File: src/rtl/game_pkg.sv
// Shared types and default widths for the counter-game stage and its result logger.
// Pure declarations; no logic, no latency, no flow control.
package game_pkg;

    localparam int CNT_W = 4;
    localparam int TOT_W = 8;

    typedef enum logic [1:0] {
        WHO_NONE   = 2'b00,
        WHO_LOSER  = 2'b01,
        WHO_WINNER = 2'b10
    } who_t;

    typedef struct packed {
        logic [TOT_W-1:0] game_id;
        who_t             who;
        logic [CNT_W-1:0] wins;
        logic [CNT_W-1:0] losses;
    } result_rec_t;

    function automatic logic who_is_valid(input logic [1:0] w);
        return (w == 2'b01) || (w == 2'b10);
    endfunction

endpackage

File: src/rtl/result_fifo.sv
// First-word-fall-through record FIFO with async reset and synchronous clear.
// Latency: a record written at edge N is on pop_dat from edge N onward.
// Backpressure: push_rdy drops when full unless a pop happens in the same cycle; payload holds while pop_rdy is low.
module result_fifo #(
    parameter int  DEPTH = 4,
    parameter type rec_t = game_pkg::result_rec_t
) (
    input  logic clock,
    input  logic reset_n,
    input  logic clear,
    input  logic push_vld,
    output logic push_rdy,
    input  rec_t push_dat,
    output logic pop_vld,
    input  logic pop_rdy,
    output rec_t pop_dat
);

    localparam int AW = $clog2(DEPTH);

    // Pointers carry one extra wrap bit so full and empty are distinguishable.
    logic [AW:0] wr_ptr;
    logic [AW:0] rd_ptr;
    rec_t        mem [DEPTH];
    logic        empty;
    logic        full;
    logic        do_pop;
    logic        do_push;

    assign empty    = (wr_ptr == rd_ptr);
    assign full     = (wr_ptr[AW] != rd_ptr[AW]) && (wr_ptr[AW-1:0] == rd_ptr[AW-1:0]);
    assign do_pop   = pop_rdy && !empty;
    assign push_rdy = !full || do_pop;
    assign do_push  = push_vld && push_rdy;
    assign pop_vld  = !empty;

    always_comb begin
        pop_dat = '0;
        if (!empty) begin
            pop_dat = mem[rd_ptr[AW-1:0]];
        end
    end

    always_ff @(posedge clock) begin
        if (do_push) begin
            mem[wr_ptr[AW-1:0]] <= push_dat;
        end
    end

    always_ff @(posedge clock or negedge reset_n) begin
        if (!reset_n) begin
            wr_ptr <= '0;
            rd_ptr <= '0;
        end else if (clear) begin
            wr_ptr <= '0;
            rd_ptr <= '0;
        end else begin
            if (do_push) wr_ptr <= wr_ptr + (AW+1)'(1);
            if (do_pop)  rd_ptr <= rd_ptr + (AW+1)'(1);
        end
    end

endmodule

File: src/rtl/game_result_logger.sv
// Tallies counter-game pulses per game and logs one result record per finished game.
// Latency: record from a gameover at edge N is presented on ev_* from edge N onward.
// Backpressure: ev_valid/ev_ready handshake; a record arriving at a full, non-draining FIFO is dropped and flagged.
module game_result_logger #(
    parameter int CNT_W      = 4,
    parameter int TOT_W      = 8,
    parameter int HIST_DEPTH = 4
) (
    input  logic             clock,
    input  logic             reset_n,
    input  logic             clear,
    input  logic             winner,
    input  logic             loser,
    input  logic             gameover,
    input  logic [1:0]       who,
    output logic             ev_valid,
    input  logic             ev_ready,
    output logic [TOT_W-1:0] ev_game_id,
    output logic [1:0]       ev_who,
    output logic [CNT_W-1:0] ev_wins,
    output logic [CNT_W-1:0] ev_losses,
    output logic [TOT_W-1:0] games_won,
    output logic [TOT_W-1:0] games_lost,
    output logic             dropped,
    output logic             proto_err
);

    import game_pkg::*;

    typedef struct packed {
        logic [TOT_W-1:0] game_id;
        who_t             who;
        logic [CNT_W-1:0] wins;
        logic [CNT_W-1:0] losses;
    } rec_t;

    localparam logic [CNT_W-1:0] CNT_MAX = '1;
    localparam logic [TOT_W-1:0] TOT_MAX = '1;

    logic [CNT_W-1:0] win_tally;
    logic [CNT_W-1:0] los_tally;
    logic [CNT_W-1:0] win_nxt;
    logic [CNT_W-1:0] los_nxt;
    logic [TOT_W-1:0] game_id;
    logic             end_game;
    logic             bad_game;
    logic             push_rdy;
    rec_t             push_rec;
    rec_t             head_rec;

    // The closing pulse can coincide with gameover, so the snapshot includes it.
    assign win_nxt  = (winner && win_tally != CNT_MAX) ? win_tally + CNT_W'(1) : win_tally;
    assign los_nxt  = (loser  && los_tally != CNT_MAX) ? los_tally + CNT_W'(1) : los_tally;
    assign end_game = gameover && who_is_valid(who);
    assign bad_game = gameover && !who_is_valid(who);

    always_comb begin
        push_rec         = '0;
        push_rec.game_id = game_id;
        push_rec.who     = (who == 2'b10) ? WHO_WINNER : WHO_LOSER;
        push_rec.wins    = win_nxt;
        push_rec.losses  = los_nxt;
    end

    result_fifo #(
        .DEPTH (HIST_DEPTH),
        .rec_t (rec_t)
    ) u_fifo (
        .clock    (clock),
        .reset_n  (reset_n),
        .clear    (clear),
        .push_vld (end_game),
        .push_rdy (push_rdy),
        .push_dat (push_rec),
        .pop_vld  (ev_valid),
        .pop_rdy  (ev_ready),
        .pop_dat  (head_rec)
    );

    assign ev_game_id = head_rec.game_id;
    assign ev_who     = head_rec.who;
    assign ev_wins    = head_rec.wins;
    assign ev_losses  = head_rec.losses;

    always_ff @(posedge clock or negedge reset_n) begin
        if (!reset_n) begin
            win_tally  <= '0;
            los_tally  <= '0;
            game_id    <= '0;
            games_won  <= '0;
            games_lost <= '0;
            dropped    <= 1'b0;
            proto_err  <= 1'b0;
        end else if (clear) begin
            win_tally  <= '0;
            los_tally  <= '0;
            game_id    <= '0;
            games_won  <= '0;
            games_lost <= '0;
            dropped    <= 1'b0;
            proto_err  <= 1'b0;
        end else begin
            if (end_game) begin
                win_tally <= '0;
                los_tally <= '0;
                // game_id advances even on a drop so the gap shows downstream.
                game_id   <= game_id + TOT_W'(1);
                if (who == 2'b10) begin
                    if (games_won != TOT_MAX) games_won <= games_won + TOT_W'(1);
                end else begin
                    if (games_lost != TOT_MAX) games_lost <= games_lost + TOT_W'(1);
                end
                if (!push_rdy) dropped <= 1'b1;
            end else begin
                win_tally <= win_nxt;
                los_tally <= los_nxt;
            end
            if (bad_game) proto_err <= 1'b1;
        end
    end

endmodule

File: config.mk
export PLATFORM = ihp-sg13g2
export DESIGN_NAME = game_result_logger
export DESIGN_NICKNAME = d
export VERILOG_FILES = /design/src/rtl/game_pkg.sv /design/src/rtl/result_fifo.sv /design/src/rtl/game_result_logger.sv
export SDC_FILE = /design/constraint.sdc
export NUM_CORES = 1
export LEC_CHECK = 0
export ABC_AREA = 1
export BUFFER_PORTS_ARGS = -buffer_cell sg13g2_buf_2
export CAP_MARGIN = 10
export CORE_ASPECT_RATIO = 1.25
export CORE_MARGIN = 24
export CORE_UTILIZATION = 60
export DETAILED_ROUTE_END_ITERATION = 10
export PLACE_DENSITY = 0.83
export SYNTH_ARGS = -nofsm -noshare
export SYNTH_HDL_FRONTEND = slang
export SYNTH_SLANG_ARGS = --single-unit
File: constraint.sdc
create_clock -name clock -period 1.6 [get_ports clock]
set_input_delay 0.24 -clock clock [delete_from_list [all_inputs] [get_ports clock]]
set_output_delay 0.24 -clock clock [all_outputs]
set_load 0.01 [all_outputs]
* Yosys cells after proc, flatten, opt, wreduce, memory -nomap -nowiden
Memory sizes are Yosys's and may differ from the RTL's.
Cells that the tools add are included.
** Storage, ports and cells
- Register bits after elaboration :: 40
- RAM bits :: 72
- Output and inout bits :: 37
- Word-level logic and storage cells :: 79
- Memories kept :: 1
** Memories
- u_fifo.mem :: words 4, width 18, read ports 1, clocked after Yosys merged registers in 0, write ports 1, line result_fifo.sv:24 : rec_t mem [DEPTH];
** Operators by class
- Add/subtract/negate cells :: 7
- Eq/ne operators :: 11
- Mux-type cells :: 29
- Reductions and logical operators :: 22
** Operators by type and width (number)
- $mux 8 :: 10
- $add 8x1->8 const B :: 3
- $mux 4 :: 6
- $mux 18 :: 1
- $ne 8x8->1 const B :: 2
- $reduce_bool 2->1 :: 7
- $mux 3 :: 4
- $add 4x1->4 const B :: 2
- $ne 4x4->1 const B :: 2
- $logic_and 1x1->1 :: 7
- $mux 1 :: 7
- $add 3x1->3 const B :: 2
- $reduce_and 3->1 :: 2
- $ne 2x2->1 const B :: 2
- $eq 3x3->1 :: 1
- $logic_not 1->1 :: 3
- $eq 2x1->1 const B :: 1
- $eq 2x2->1 :: 1
- $eq 2x2->1 const B :: 1
- $logic_or 1x1->1 :: 2
- $mux 2 :: 1
- $reduce_and 2->1 :: 1
- $ne 1x1->1 :: 1

* Logic depth before layout (Yosys ltp)
Gate-level depths: netlist of the first run.
- Depth in word-level cells :: 7
- Depth in mapped cells :: 10
- Gate-level depth less buffers :: 8

* Hierarchy
From an unflattened synthesis of the first run, not the netlist that was laid out.
** Unflattened totals
- Cell total of the unflattened synthesis :: 694
- Area total of the unflattened synthesis :: 10739.4 um^2
** By module, submodules not included
- result_fifo :: instances 1, cells an instance 474, area an instance 7549.7 um^2
- game_result_logger :: instances 1, cells an instance 220, area an instance 3189.7 um^2

* Least setup slack after synthesis of the first run
OpenSTA, ideal clock, no wires.
- Path kind :: register to output
- Start :: register u_fifo.rd_ptr[1]
- End :: output ev_game_id[0]
- Arrival :: 0.865 ns
- Setup slack :: 0.495 ns
- Cell stages (with the launch flop) :: 8
- Buffers on the path :: 2
- Path through :: dfrbpq_1 buf_4 xor2_1 nor2_1 nand2b_1 inv_2 buf_2 nor2_1
** Between the ends
- Word-level cells in the longest chain between the ends :: 2
** Ends and longest elaborated chain
- start: declaration :: line result_fifo.sv:23 : logic [AW:0] rd_ptr;
- start signal: assignment :: line result_fifo.sv:59 : if (do_pop) rd_ptr <= rd_ptr + (AW+1)'(1);
- $mem_v2 4x18 or $eq 3x3->1 (tied branches)
- $mux 18 (*) :: line result_fifo.sv:39 : if (!empty) begin
- end: declaration :: line game_result_logger.sv:18 : output logic [TOT_W-1:0] ev_game_id,
Mark *: on every way between the ends. The rest lies on a longest branch, timed or not.

* Worst setup path in the final report of the first run
- Start :: register u_fifo.rd_ptr[0]
- End :: output ev_who[1]
** Between the ends
- Word-level cells in the longest chain between the ends :: 2
** Ends and longest elaborated chain
- $mem_v2 4x18 or $eq 3x3->1 (tied branches)
- $mux 18 (*) :: line result_fifo.sv:39
- end: declaration :: line game_result_logger.sv:19 : output logic [1:0] ev_who,
Marked as above.

==> results of run 1 <==
## cell families (layout without fill, tap and decap cells)
| kind of cell | Yosys count | in the layout | share of synthesized area, % |
|---|---|---|---|
| AND/OR/NAND/NOR | 278 | 278 | 21.9 |
| AO/OA/AOI/OAI | 139 | 139 | 12.7 |
| buffers and inverters | 115 | 197 | 8.35 |
| flip-flops | 112 | 112 | 54.5 |
| multiplexers | 8 | 8 | 1.44 |
| XOR/XNOR | 7 | 7 | 1.01 |
| other | 1 | 72 | 0.0721 |
## report_power, final
| group | internal, W | switching, W |
|---|---|---|
| logic | 0.000249 | 0.000420 |
| registers | 0.00407 | 0.0000679 |
| clock network | 0.00150 | 0.000732 |
| total | 0.00582 | 0.00122 |
## cell type report
class,instances,area [µm²],share of cell area (%)
Clock buffer,17,749,6.35
Inverter,78,430,3.64
Multi-Input combinational cell,432,3740,31.7
Sequential cell,112,5490,46.5
Tie cell,72,523,4.43
Timing Repair Buffer,102,876,7.42
## flip-flops by register name (all words and copies together), names as in the netlist, 3 cells and up
signal         cells
game_id            8
games_lost         8
games_won          8
los_tally          4
u_fifo.mem        72
u_fifo.rd_ptr      3
u_fifo.wr_ptr      3
win_tally          4
## cells in the final DEF, fill, tap and decap left out, drive strengths merged, types with 10 or more instances in the layout
cell    synthesis  final
a21oi          56     56
a22oi          10     10
buf            37    119
dfrbpq        112    112
inv            78     78
nand2         124    124
nand3          25     25
nor2           80     80
nor3           26     26
o21ai          73     73
tiehi           1     72
## metal layers
metal   share of wire (%)  vias to the layer above  routed length, µm  track usage (%)
Metal1                  -                     2449                  -                -
Metal2                 57                     2217              10600             23.1
Metal3                 38                      167               6970             11.0
Metal4                4.9                        3                911            0.172
Metal5               0.11                        -                 20                0
## worst max-delay path by stage
stage | startpoint | to | slack [ns] | cells after the start
CTS | u_fifo.rd_ptr[0]$_DFFE_PN0P_ | ev_game_id[5] | 0.001 | 7
global placement | who[1] | game_id[5]$_DFFE_PN0P_ | 0.24 | 9
detailed placement | who[1] | game_id[5]$_DFFE_PN0P_ | 0.19 | 9
finish | u_fifo.rd_ptr[0]$_DFFE_PN0P_ | ev_who[1] | 0.10 | 8
floorplan | u_fifo.rd_ptr[1]$_DFFE_PN0P_ | ev_game_id[0] | 0.50 | 7
global route | u_fifo.rd_ptr[1]$_DFFE_PN0P_ | ev_game_id[0] | -0.02 | 6
## metrics by stage
stage | worst slack (ns) | cells | cell area [µm²] | hold slack (ns) | util, %
CTS | 0.00148 | 811 | 11800 | 0.123 | 72.6
global placement | 0.238 | 794 | 11000 | 0.277 | 67.9
detailed placement | 0.192 | 794 | 11000 | 0.282 | 67.9
finish | 0.101 | 813 | 11800 | 0.135 | 73.0
floorplan | 0.495 | 731 | 10600 | 0.265 | -
global route | -0.0242 | 813 | 11800 | 0.124 | 73.0
## what timing repair did
item                       4_1_cts  5_1_grt
resized for setup                7       12
cloned                           0        0
pin swaps                        0        1
hold endpoints to repair         0        0
setup endpoints to repair       17       20
setup buffers                    0        2
## worst max-delay path: cells and delay by family, from the launching register on
family | cells | cell delay (ns)
buffers and inverters | 5 | 0.48
DFF | 1 | 0.21
and+or+nand+nor | 2 | 0.15
AOI/OAI and AO/OA | 1 | 0.11
==> results by group, run 1 <==
Worst setup path
  – Critical path capture point type: output port
  – WP data arrival: 1.26 ns
  – Max stage delay on crit path: 0.21 ns
  – R2R depth: 9
  – Top cell by count, worst path: buf_2
  – Worst path cell trace: buf_2, buf_2, inv_1, buf_2, nand2b_1, a22oi_1, nor2_1, buf_2
  – CP Launch Type: flop
  – Worst setup path category: reg2out
  – FF-to-FF setup slack: 0.13 ns
  – CP max stage cell: dfrbpq_2
  – Terminus of the critical flop-to-flop path: u_fifo.mem[3][1]$_DFFE_PP_
  – Worst R2R Start: u_fifo.wr_ptr[0]$_DFFE_PN0P_
  – Critical Path Fanout Max: 8
  – Required time worst endpoint: ~1.4 ns

Logic synthesis
  – Sequential share of the synthesized area: between 50% and 60%
  – Syn Inst Count: 660
  – Synth warn: 1
  – Synthesized area per cell: between 15 and 20 µm²
  – Post-synth cell types: 24
  – Top post-synthesis cells by area: dfrbpq_1 (55%), nand2_1 (8.7%), o21ai_1 (6.6%)
  – Post-synth top area cell: dfrbpq_1
  – Top cell type's share of synthesized area: 54.5%
  – Most common cell in the netlist: nand2_1
  – Top cells by count, synth: nand2_1 (120), dfrbpq_1 (112), nor2_1 (80)
  – Top FF cell, synth: dfrbpq_1
  – Mapped cell area: 10100 µm²
  – Post-synthesis register bit count: ~110

Status
  – Failing checks: fanout limit
  – Outcome: complete, but fails checks

Routing
  – Antenna viol nets, final: 0
  – Routed WL: 18500 µm
  – DR vias: 4836
  – Initial DRC Count: 314
  – Vias per inst: 5.95
  – Drt drc: 0
  – Per-cell routed wire length: 22.8 µm
  – First drt pass iteration count: 4

Layout
  – Fillers: 742
  – Final #Nets: 824
  – Share of cells above drive strength 1: 11.2%
  – Layout area overhead: 17.3%
  – Diodes inserted: 0

Timing
  – Worst Tran Pin Value: 0.348 ns
  – Final setup violation count: 0
  – Setup_tns: 0 ns
  – Max Freq: 0.667 GHz
  – Slew headroom: between 80% and 90%
  – Unrepaired setup endpoints after global routing: true
  – Final Skew: 0.00462 ns
  – Min Tclk post-route: 1.50 ns
  – Fin. max-slew vios: 0
  – Max-fanout violation count: 1
  – Final period utilization: 93.7%
  – Final hold viol count: 0

Clock network
  – Clock root buffer: buf_8
  – Num CTS Buffers: 17
  – H-tree depth: 4
  – Clock sink count: 112
  – CTS tree: done
  – Clock Latency Late Sink: 0.29 ns
  – CTS hold repair buffers: 0
  – Max clock buf depth: 2
  – Reg clk slew, reported paths: 0.03 ns

Global routing
  – Congestion Overflow GR: 0
  – Vias in the first global route: 4690
  – Largest net degree at the start of global routing: 17
  – Total GRT Usage: between 8 and 9%
  – Antenna violations before repair: 0
  – Global-route wire length before repair: ~30000 µm

Worst hold path
  – Hold WC Path Type: in2reg
  – Hold Startpoint: clear
  – Hold Path Depth: 2
  – Worst hold endpoint: games_won[7]$_DFFE_PN0P_

Floorplan
  – Core area: 16200 µm²
  – DIE WIDTH: 164 µm
  – Row cnt: 37
  – N_taps: 0
  – I/O pins: between 40 and 50
  – Die H: 193 µm
  – Die area: 31600 µm²
  – Initial Util: 62.2%

Placed design
  – Post-DP HPWL: approximately 14000 µm
  – # port buffers: between 40 and 50
  – Final RePlAce weighted congestion: a little under 0.5

Power and ir drop
  – Tot Pwr: between 0.007 and 0.008 W
  – Power Density: 596 nW/µm²
  – P_leak: 344 nW
  – Peak supply drop: between 0.01 and 0.015 V

Run
  – Max_cap viols: 0
(Power assumes the default switching activity.)
==> inputs of run 2 (changes only) <==
- CORE_ASPECT_RATIO: 1.25 -> not set
==> run 2 against run 1 <==
The flow still finishes with violations (fanout limit). Cell area is 3.2% lower. Routed wire length is 6.0% lower. Clock power is 38% lower. Critical path type unchanged. Highest routed layer is now Metal4.
==> results by group, run 2 (synthesis results as in run 1) <==
Status
  – Outcome: complete, but fails checks (unchanged)
  – Failing checks: fanout limit (unchanged)

Worst setup path
  – Top cell by count, worst path: nor2_1 (was buf_2)
  – R2R depth: 8 (was 9)
  – Terminus of the critical flop-to-flop path: u_fifo.mem[0][16]$_DFFE_PP_ (was u_fifo.mem[3][1]$_DFFE_PP_)
  – Required time worst endpoint: 1.36 ns (about the same)
  – FF-to-FF setup slack: 0.15 ns (was 0.13 ns)
  – CP max stage cell: dfrbpq_1 (was dfrbpq_2)
  – Worst R2R Start: u_fifo.wr_ptr[1]$_DFFE_PN0P_ (was u_fifo.wr_ptr[0]$_DFFE_PN0P_)
  – Max stage delay on crit path: 0.22 ns (was 0.21 ns)
  – Worst path cell trace: xor2_1, nor2_1, nand2b_1, inv_4, buf_4, nor2_1, buf_2 (was buf_2, buf_2, inv_1, buf_2, nand2b_1, a22oi_1, nor2_1, buf_2)
  – Critical Path Fanout Max: 7 (was 8)
  – WP data arrival: 1.26 ns (about the same)
  – CP Launch Type: flop (unchanged)
  – Worst setup path category: reg2out (unchanged)
  – Critical path capture point type: output port (unchanged)

Power and ir drop
  – Peak supply drop: 0.00915 V (was 0.0139 V)
  – Clk network pwr share: 22.3% (was 31.7%)
  – Tot Pwr: 0.00617 W (was 0.00704 W)
  – Switching part of the total power: 17.8% (was 17.3%)
  – P_leak: 354 nW (was 344 nW)
  – Power Density: 540 nW/µm² (was 596 nW/µm²)
  – Comb pwr share: 10.8% (was 9.5%)
  – P_sw: 0.00110 W (was 0.00122 W)
  – Cell internal pwr: 0.00508 W (was 0.00582 W)
  – Seq pwr share: 66.9% (was 58.8%)

Floorplan
  – N_taps: 0 (unchanged)
  – DIE WIDTH: 178 µm (was 164 µm)
  – Die area: 31500 µm² (was 31600 µm²)
  – I/O pins: 46 (unchanged)
  – Row cnt: 33 (was 37)
  – Initial Util: 62.5% (was 62.2%)
  – Core area: 16100 µm² (was 16200 µm²)
  – Die H: 178 µm (was 193 µm)

Worst hold path
  – Hold WC Path Type: in2reg (unchanged)
  – Hold Path Depth: 2 (unchanged)
  – Worst hold endpoint: games_lost[7]$_DFFE_PN0P_ (was games_won[7]$_DFFE_PN0P_)
  – Hold Startpoint: clear (unchanged)

Timing
  – Final hold viol count: 0 (unchanged)
  – Worst Tran Pin Value: 0.341 ns (was 0.348 ns)
  – Fin. max-slew vios: 0 (unchanged)
  – Final Skew: 0.00710 ns (was 0.00462 ns)
  – Slew headroom: 86.4% (was 86.1%)
  – Max-fanout violation count: 1 (unchanged)
  – Min Tclk post-route: 1.50 ns (about the same)
  – Final setup violation count: 0 (unchanged)
  – Final period utilization: 93.7% (about the same)
  – Max Freq: 0.667 GHz (about the same)
  – Setup_tns: 0 ns (unchanged)

Layout
  – Sequential cell area: 5490 µm² (about the same)
  – Share of cells above drive strength 1: 10.8% (was 11.2%)
  – Final #Nets: 824 (unchanged)
  – Area of the multi-input gates: 3730 µm² (was 3740 µm²)
  – Most common cell after layout, fill and taps aside: nand2_1 (unchanged)
  – Layout area overhead: 13.6% (was 17.3%)
  – Fillers: 739 (was 742)
  – Diodes inserted: 0 (unchanged)
  – Commonest non-fill, non-tap cells in the layout: nand2_1 (120), dfrbpq_1 (109), nor2_1 (80) (was nand2_1 (120), dfrbpq_1 (111), nor2_1 (80))
  – Max reg flops: 72 (unchanged)

Routing
  – Vias per inst: 5.70 (was 5.95)
  – Metal2 WL: 9270 µm (was 10600 µm)
  – First drt pass iteration count: 4 (unchanged)
  – Initial DRC Count: 300 (was 314)
  – DR vias: 4634 (was 4836)
  – Drt drc: 0 (unchanged)
  – Antenna viol nets, final: 0 (unchanged)
  – Routed WL: 17400 µm (was 18500 µm)
  – DR WL Metal3: 7480 µm (was 6970 µm)
  – DR WL Metal4: 670 µm (was 911 µm)
  – Per-cell routed wire length: 21.4 µm (was 22.8 µm)

Clock network
  – Max clock buf depth: 2 (unchanged)
  – CTS tree: done (unchanged)
  – Clock sink count: 112 (unchanged)
  – Num CTS Buffers: 17 (unchanged)
  – Clock root buffer: buf_4 (was buf_8)
  – Clock Latency Late Sink: 0.34 ns (was 0.29 ns)
  – H-tree depth: 4 (unchanged)
  – Reg clk slew, reported paths: 0.04 ns (was 0.03 ns)

Global routing
  – Total GRT Usage: 7.78% (was 8.20%)
  – Congestion Overflow GR: 0 (unchanged)
  – Global-route wire length before repair: 28500 µm (was 29600 µm)
  – Vias in the first global route: 4596 (was 4690)
  – Antenna violations before repair: 0 (unchanged)
  – Largest net degree at the start of global routing: 17 (unchanged)

Run
  – Max_cap viols: 0 (unchanged)

Placed design
  – Final RePlAce weighted congestion: 0.489 (was 0.491)
  – # port buffers: 45 (unchanged)
  – Post-DP HPWL: 13500 µm (was 13900 µm)
-- run 2: changes by cell type in the layout (fill, tap and decap cells not counted), moves of 2 or more --
cell / change
buf_1: +3
buf_4: -2
dfrbpq_1: -2
dfrbpq_2: +2
buf_8: +16
buf_16: -16
-- run 2: cell type report --
| type | instances | share of cell area [%] |
|---|---|---|
| clock buffer | 17 | 3.43 |
| multi-input combinational | 432 | 32.6 |
| inverter | 78 | 3.76 |
| tie | 72 | 4.57 |
| timing repair buffer | 102 | 7.60 |
| sequential | 112 | 48.0 |
-- run 2: critical path: cells and delay by family, from the launching register on --
family / cells / cell delay (ns)
xor gates and xnor gates: 1 / 0.13
buffers and inverters: 3 / 0.29
DFF: 1 / 0.22
and+or+nand+nor: 3 / 0.28
-- run 2: worst max-delay path by stage --
| stage | startpoint | end | slack (ns) | cells after the start |
|---|---|---|---|---|
| 6_report | u_fifo.wr_ptr[1]$_DFFE_PN0P_ | ev_wins[1] | 0.10 | 7 |
| 5_1_grt | u_fifo.wr_ptr[1]$_DFFE_PN0P_ | ev_wins[2] | -0.007 | 7 |
| 4_1_cts | u_fifo.rd_ptr[0]$_DFFE_PN0P_ | ev_game_id[7] | -0.03 | 7 |
| 3_5_place_dp | u_fifo.wr_ptr[0]$_DFFE_PN0P_ | u_fifo.mem[0][16]$_DFFE_PP_ | 0.21 | 8 |
| 3_3_place_gp | who[1] | u_fifo.mem[2][6]$_DFFE_PP_ | 0.27 | 9 |
| 2_1_floorplan | u_fifo.rd_ptr[1]$_DFFE_PN0P_ | ev_game_id[0] | 0.50 | 7 |
-- run 2: metal layers --
metal,share of wire [%],GRT usage [%]
Metal5,0,0
Metal4,3.8,0
Metal3,43,12.0
Metal2,53,20.0
-- run 2: power by group through the flow --
stage	clock network, W	logic (W)	registers [W]
2_1_floorplan	0	0.000433	0.00415
3_3_place_gp	0	0.000610	0.00416
3_5_place_dp	0	0.000630	0.00417
4_1_cts	0.00141	0.000642	0.00413
5_1_grt	0.00151	0.000748	0.00414
6_report	0.00138	0.000667	0.00413
-- run 2: what timing repair did --
action | 4_1_cts | 5_1_grt
hold buffers | 0 | 0
endpoints found under the setup margin | 17 | 18
gates resized for setup | 3 | 13
setup buffers | 1 | 0
-- run 2: stage by stage --
step	utilization, %	std cells	hold WS [ns]	setup slack [ns]	instance area (µm²)
after floorplan	-	731	0.265	0.495	10600
after global placement	68.2	795	0.275	0.268	11000
after detailed placement	68.2	795	0.281	0.208	11000
after CTS	70.7	813	0.0768	-0.0327	11400
after global routing	71.0	813	0.0787	-0.00727	11400
final	71.0	813	0.0952	0.101	11400
==> inputs of run 3 (changes only) <==
- CORE_UTILIZATION: 60 -> 55
- PLACE_DENSITY: 0.83 -> 0.77
==> run 3 against run 2 <==
The run still ends with fanout limit unresolved. Power is 0.52% higher. Clock power hardly changed. Combinational power is 1% higher. Clock-buffer cell count stayed put. Cell area is 0.41% higher. Register-to-register slack hardly changed. Clock skew hardly changed. Critical path type unchanged. Largest power group unchanged.
==> results by group, run 3 (synthesis results as in run 1) <==
Clock network
  – Clock root buffer: buf_4 (unchanged)
  – Num CTS Buffers: 17 (unchanged)
  – Reg clk slew, reported paths: 0.04 ns (about the same)
  – Clock Latency Late Sink: 0.34 ns (about the same)
  – Clock sink count: 112 (unchanged)
  – Max clock buf depth: 2 (unchanged)
  – H-tree depth: 4 (unchanged)
  – CTS tree: done (unchanged)

Timing
  – Setup_tns: 0 ns (unchanged)
  – Fin. max-slew vios: 0 (unchanged)
  – Worst Tran Pin Value: 0.329 ns (was 0.341 ns)
  – Min Tclk post-route: 1.50 ns (about the same)
  – Final period utilization: 93.5% (was 93.7%)
  – Final setup violation count: 0 (unchanged)
  – Slew headroom: 86.9% (was 86.4%)
  – Max Freq: 0.668 GHz (was 0.667 GHz)
  – Max-fanout violation count: 1 (unchanged)
  – Final hold viol count: 0 (unchanged)
  – Final Skew: 0.00702 ns (was 0.00710 ns)

Status
  – Failing checks: fanout limit (unchanged)
  – Outcome: complete, but fails checks (unchanged)

Run
  – Max_cap viols: 0 (unchanged)

Worst setup path
  – Critical path capture point type: output port (unchanged)
  – Required time worst endpoint: 1.36 ns (about the same)
  – Critical Path Fanout Max: 8 (was 7)
  – Worst setup path category: reg2out (unchanged)
  – WP data arrival: 1.26 ns (about the same)
  – CP Launch Type: flop (unchanged)

Routing
  – Antenna viol nets, final: 0 (unchanged)
  – DR WL Metal4: 506 µm (was 670 µm)
  – Drt drc: 0 (unchanged)
  – Vias per inst: 5.67 (was 5.70)
  – Per-cell routed wire length: 21.8 µm (was 21.4 µm)
  – Initial DRC Count: 284 (was 300)
  – Metal2 WL: 9390 µm (was 9270 µm)
  – DR WL Metal3: 7930 µm (was 7480 µm)
  – First drt pass iteration count: 4 (unchanged)
  – DR vias: 4630 (was 4634)
  – Routed WL: 17800 µm (was 17400 µm)

Worst hold path
  – Hold WC Path Type: in2reg (unchanged)

Floorplan
  – Core area: 17800 µm² (was 16100 µm²)
  – N_taps: 0 (unchanged)
  – DIE WIDTH: 183 µm (was 178 µm)
  – Initial Util: 56.4% (was 62.5%)
  – Die area: 33600 µm² (was 31500 µm²)
  – Die H: 183 µm (was 178 µm)
  – I/O pins: 46 (unchanged)
  – Row cnt: 35 (was 33)

Global routing
  – Global route hottest layer: Metal2 (unchanged)
  – Congestion Overflow GR: 0 (unchanged)
  – GR Util Metal2: 18.4% (was 20.0%)
  – Global-route wire length before repair: 28700 µm (was 28500 µm)
  – Vias in the first global route: 4683 (was 4596)
  – Total GRT Usage: 7.34% (was 7.78%)
  – Largest net degree at the start of global routing: 17 (unchanged)
  – Metal3 usage: 11.6% (was 12.0%)
  – Antenna violations before repair: 0 (unchanged)
  – Metal4 usage in global routing: 0.107% (was 0%)

Layout
  – Share of cells above drive strength 1: 10.8% (about the same)
  – Most common cell after layout, fill and taps aside: nand2_1 (unchanged)
  – Non-filler instance count after layout: 817 (was 813)
  – Commonest non-fill, non-tap cells in the layout: nand2_1 (120), dfrbpq_1 (110), nor2_1 (79) (was nand2_1 (120), dfrbpq_1 (109), nor2_1 (80))
  – Final #Nets: 828 (was 824)
  – Diodes inserted: 0 (unchanged)
  – Layout area overhead: 14.1% (was 13.6%)
  – Max reg flops: 72 (unchanged)

Power and ir drop
  – Tot Pwr: 0.00620 W (was 0.00617 W)
  – P_leak: 447 nW (was 354 nW)
  – Peak supply drop: 0.00979 V (was 0.00915 V)
  – Cell internal pwr: 0.00508 W (about the same)
  – Comb pwr share: 10.9% (was 10.8%)
  – Clk network pwr share: 22.5% (was 22.3%)
  – Power Density: 540 nW/µm² (about the same)
  – Switching part of the total power: 18.1% (was 17.8%)
  – Seq pwr share: 66.6% (was 66.9%)
  – P_sw: 0.00113 W (was 0.00110 W)

Placed design
  – Cells after DPL: 799 (was 795)
  – Final RePlAce weighted congestion: 0.513 (was 0.489)
  – Post-DP HPWL: 13900 µm (was 13500 µm)
  – # port buffers: 45 (unchanged)
[run 3: metal layers]
layer,vias up,part of all wire [%]
Metal5,-,0
Metal3,96,44
Metal1,2454,-
Metal4,0,2.8
Metal2,2080,53
[run 3: final timing paths]
path,cells after the start,endpoint,slack [ns],startpoint
max,7,ev_game_id[6],0.10,u_fifo.wr_ptr[0]$_DFFE_PN0P_
min,2,proto_err$_DFFE_PN0P_,0.08,clear
max reg2reg,8,u_fifo.wr_ptr[1]$_DFFE_PN0P_,0.15,u_fifo.wr_ptr[0]$_DFFE_PN0P_
min reg2reg,2,u_fifo.mem[3][12]$_DFFE_PP_,0.29,u_fifo.mem[3][12]$_DFFE_PP_
max in group asynchronous,2,games_won[1]$_DFFE_PN0P_,1.15,reset_n
min in group asynchronous,1,u_fifo.rd_ptr[1]$_DFFE_PN0P_,0.15,reset_n
[run 3: final cells by class]
class | instances | area (µm²)
tie cells | 72 | 523
clock buffers | 17 | 392
inverters | 78 | 432
fillers | 938 | 6360
repair buffers | 106 | 907
flip-flops and latches | 112 | 5490
multi-input cells | 432 | 3740
[run 3: power by group through the flow]
stage                     Sequential [W]  Clock (W)  Combinational [W]
after floorplan                  0.00415          0           0.000433
after global placement           0.00417          0           0.000610
after detailed placement         0.00418          0           0.000635
after CTS                        0.00413    0.00143           0.000655
after global routing             0.00415    0.00154           0.000758
final                            0.00413    0.00140           0.000674
[run 3: per-stage QoR]
| step | util, % | worst slack, ns | hold WS (ns) | instance area (µm²) |
|---|---|---|---|---|
| final | 64.3 | 0.103 | 0.0812 | 11500 |
| after global routing | 64.3 | -0.0171 | 0.0702 | 11500 |
| after CTS | 64.1 | 0.00366 | 0.0651 | 11400 |
| after detailed placement | 61.7 | 0.130 | 0.282 | 11000 |
| after global placement | 61.7 | 0.248 | 0.277 | 11000 |
| after floorplan | - | 0.495 | 0.265 | 10600 |
[run 3: critical path: stages, from the launching register on]
cell and delay (ns):
dfrbpq_1 0.23, xor2_1 0.13, nor2_2 0.08, nand2b_1 0.13
inv_4 0.07, buf_4 0.12, nor2_1 0.05, buf_2 0.09
[run 3: repair_timing]
action / in CTS / in global routing
hold buffers: 0 / 0
endpoints found under the hold margin: 0 / 0
setup buffers: 1 / 0
setup endpoints to repair: 15 / 30
gates resized for setup: 8 / 14
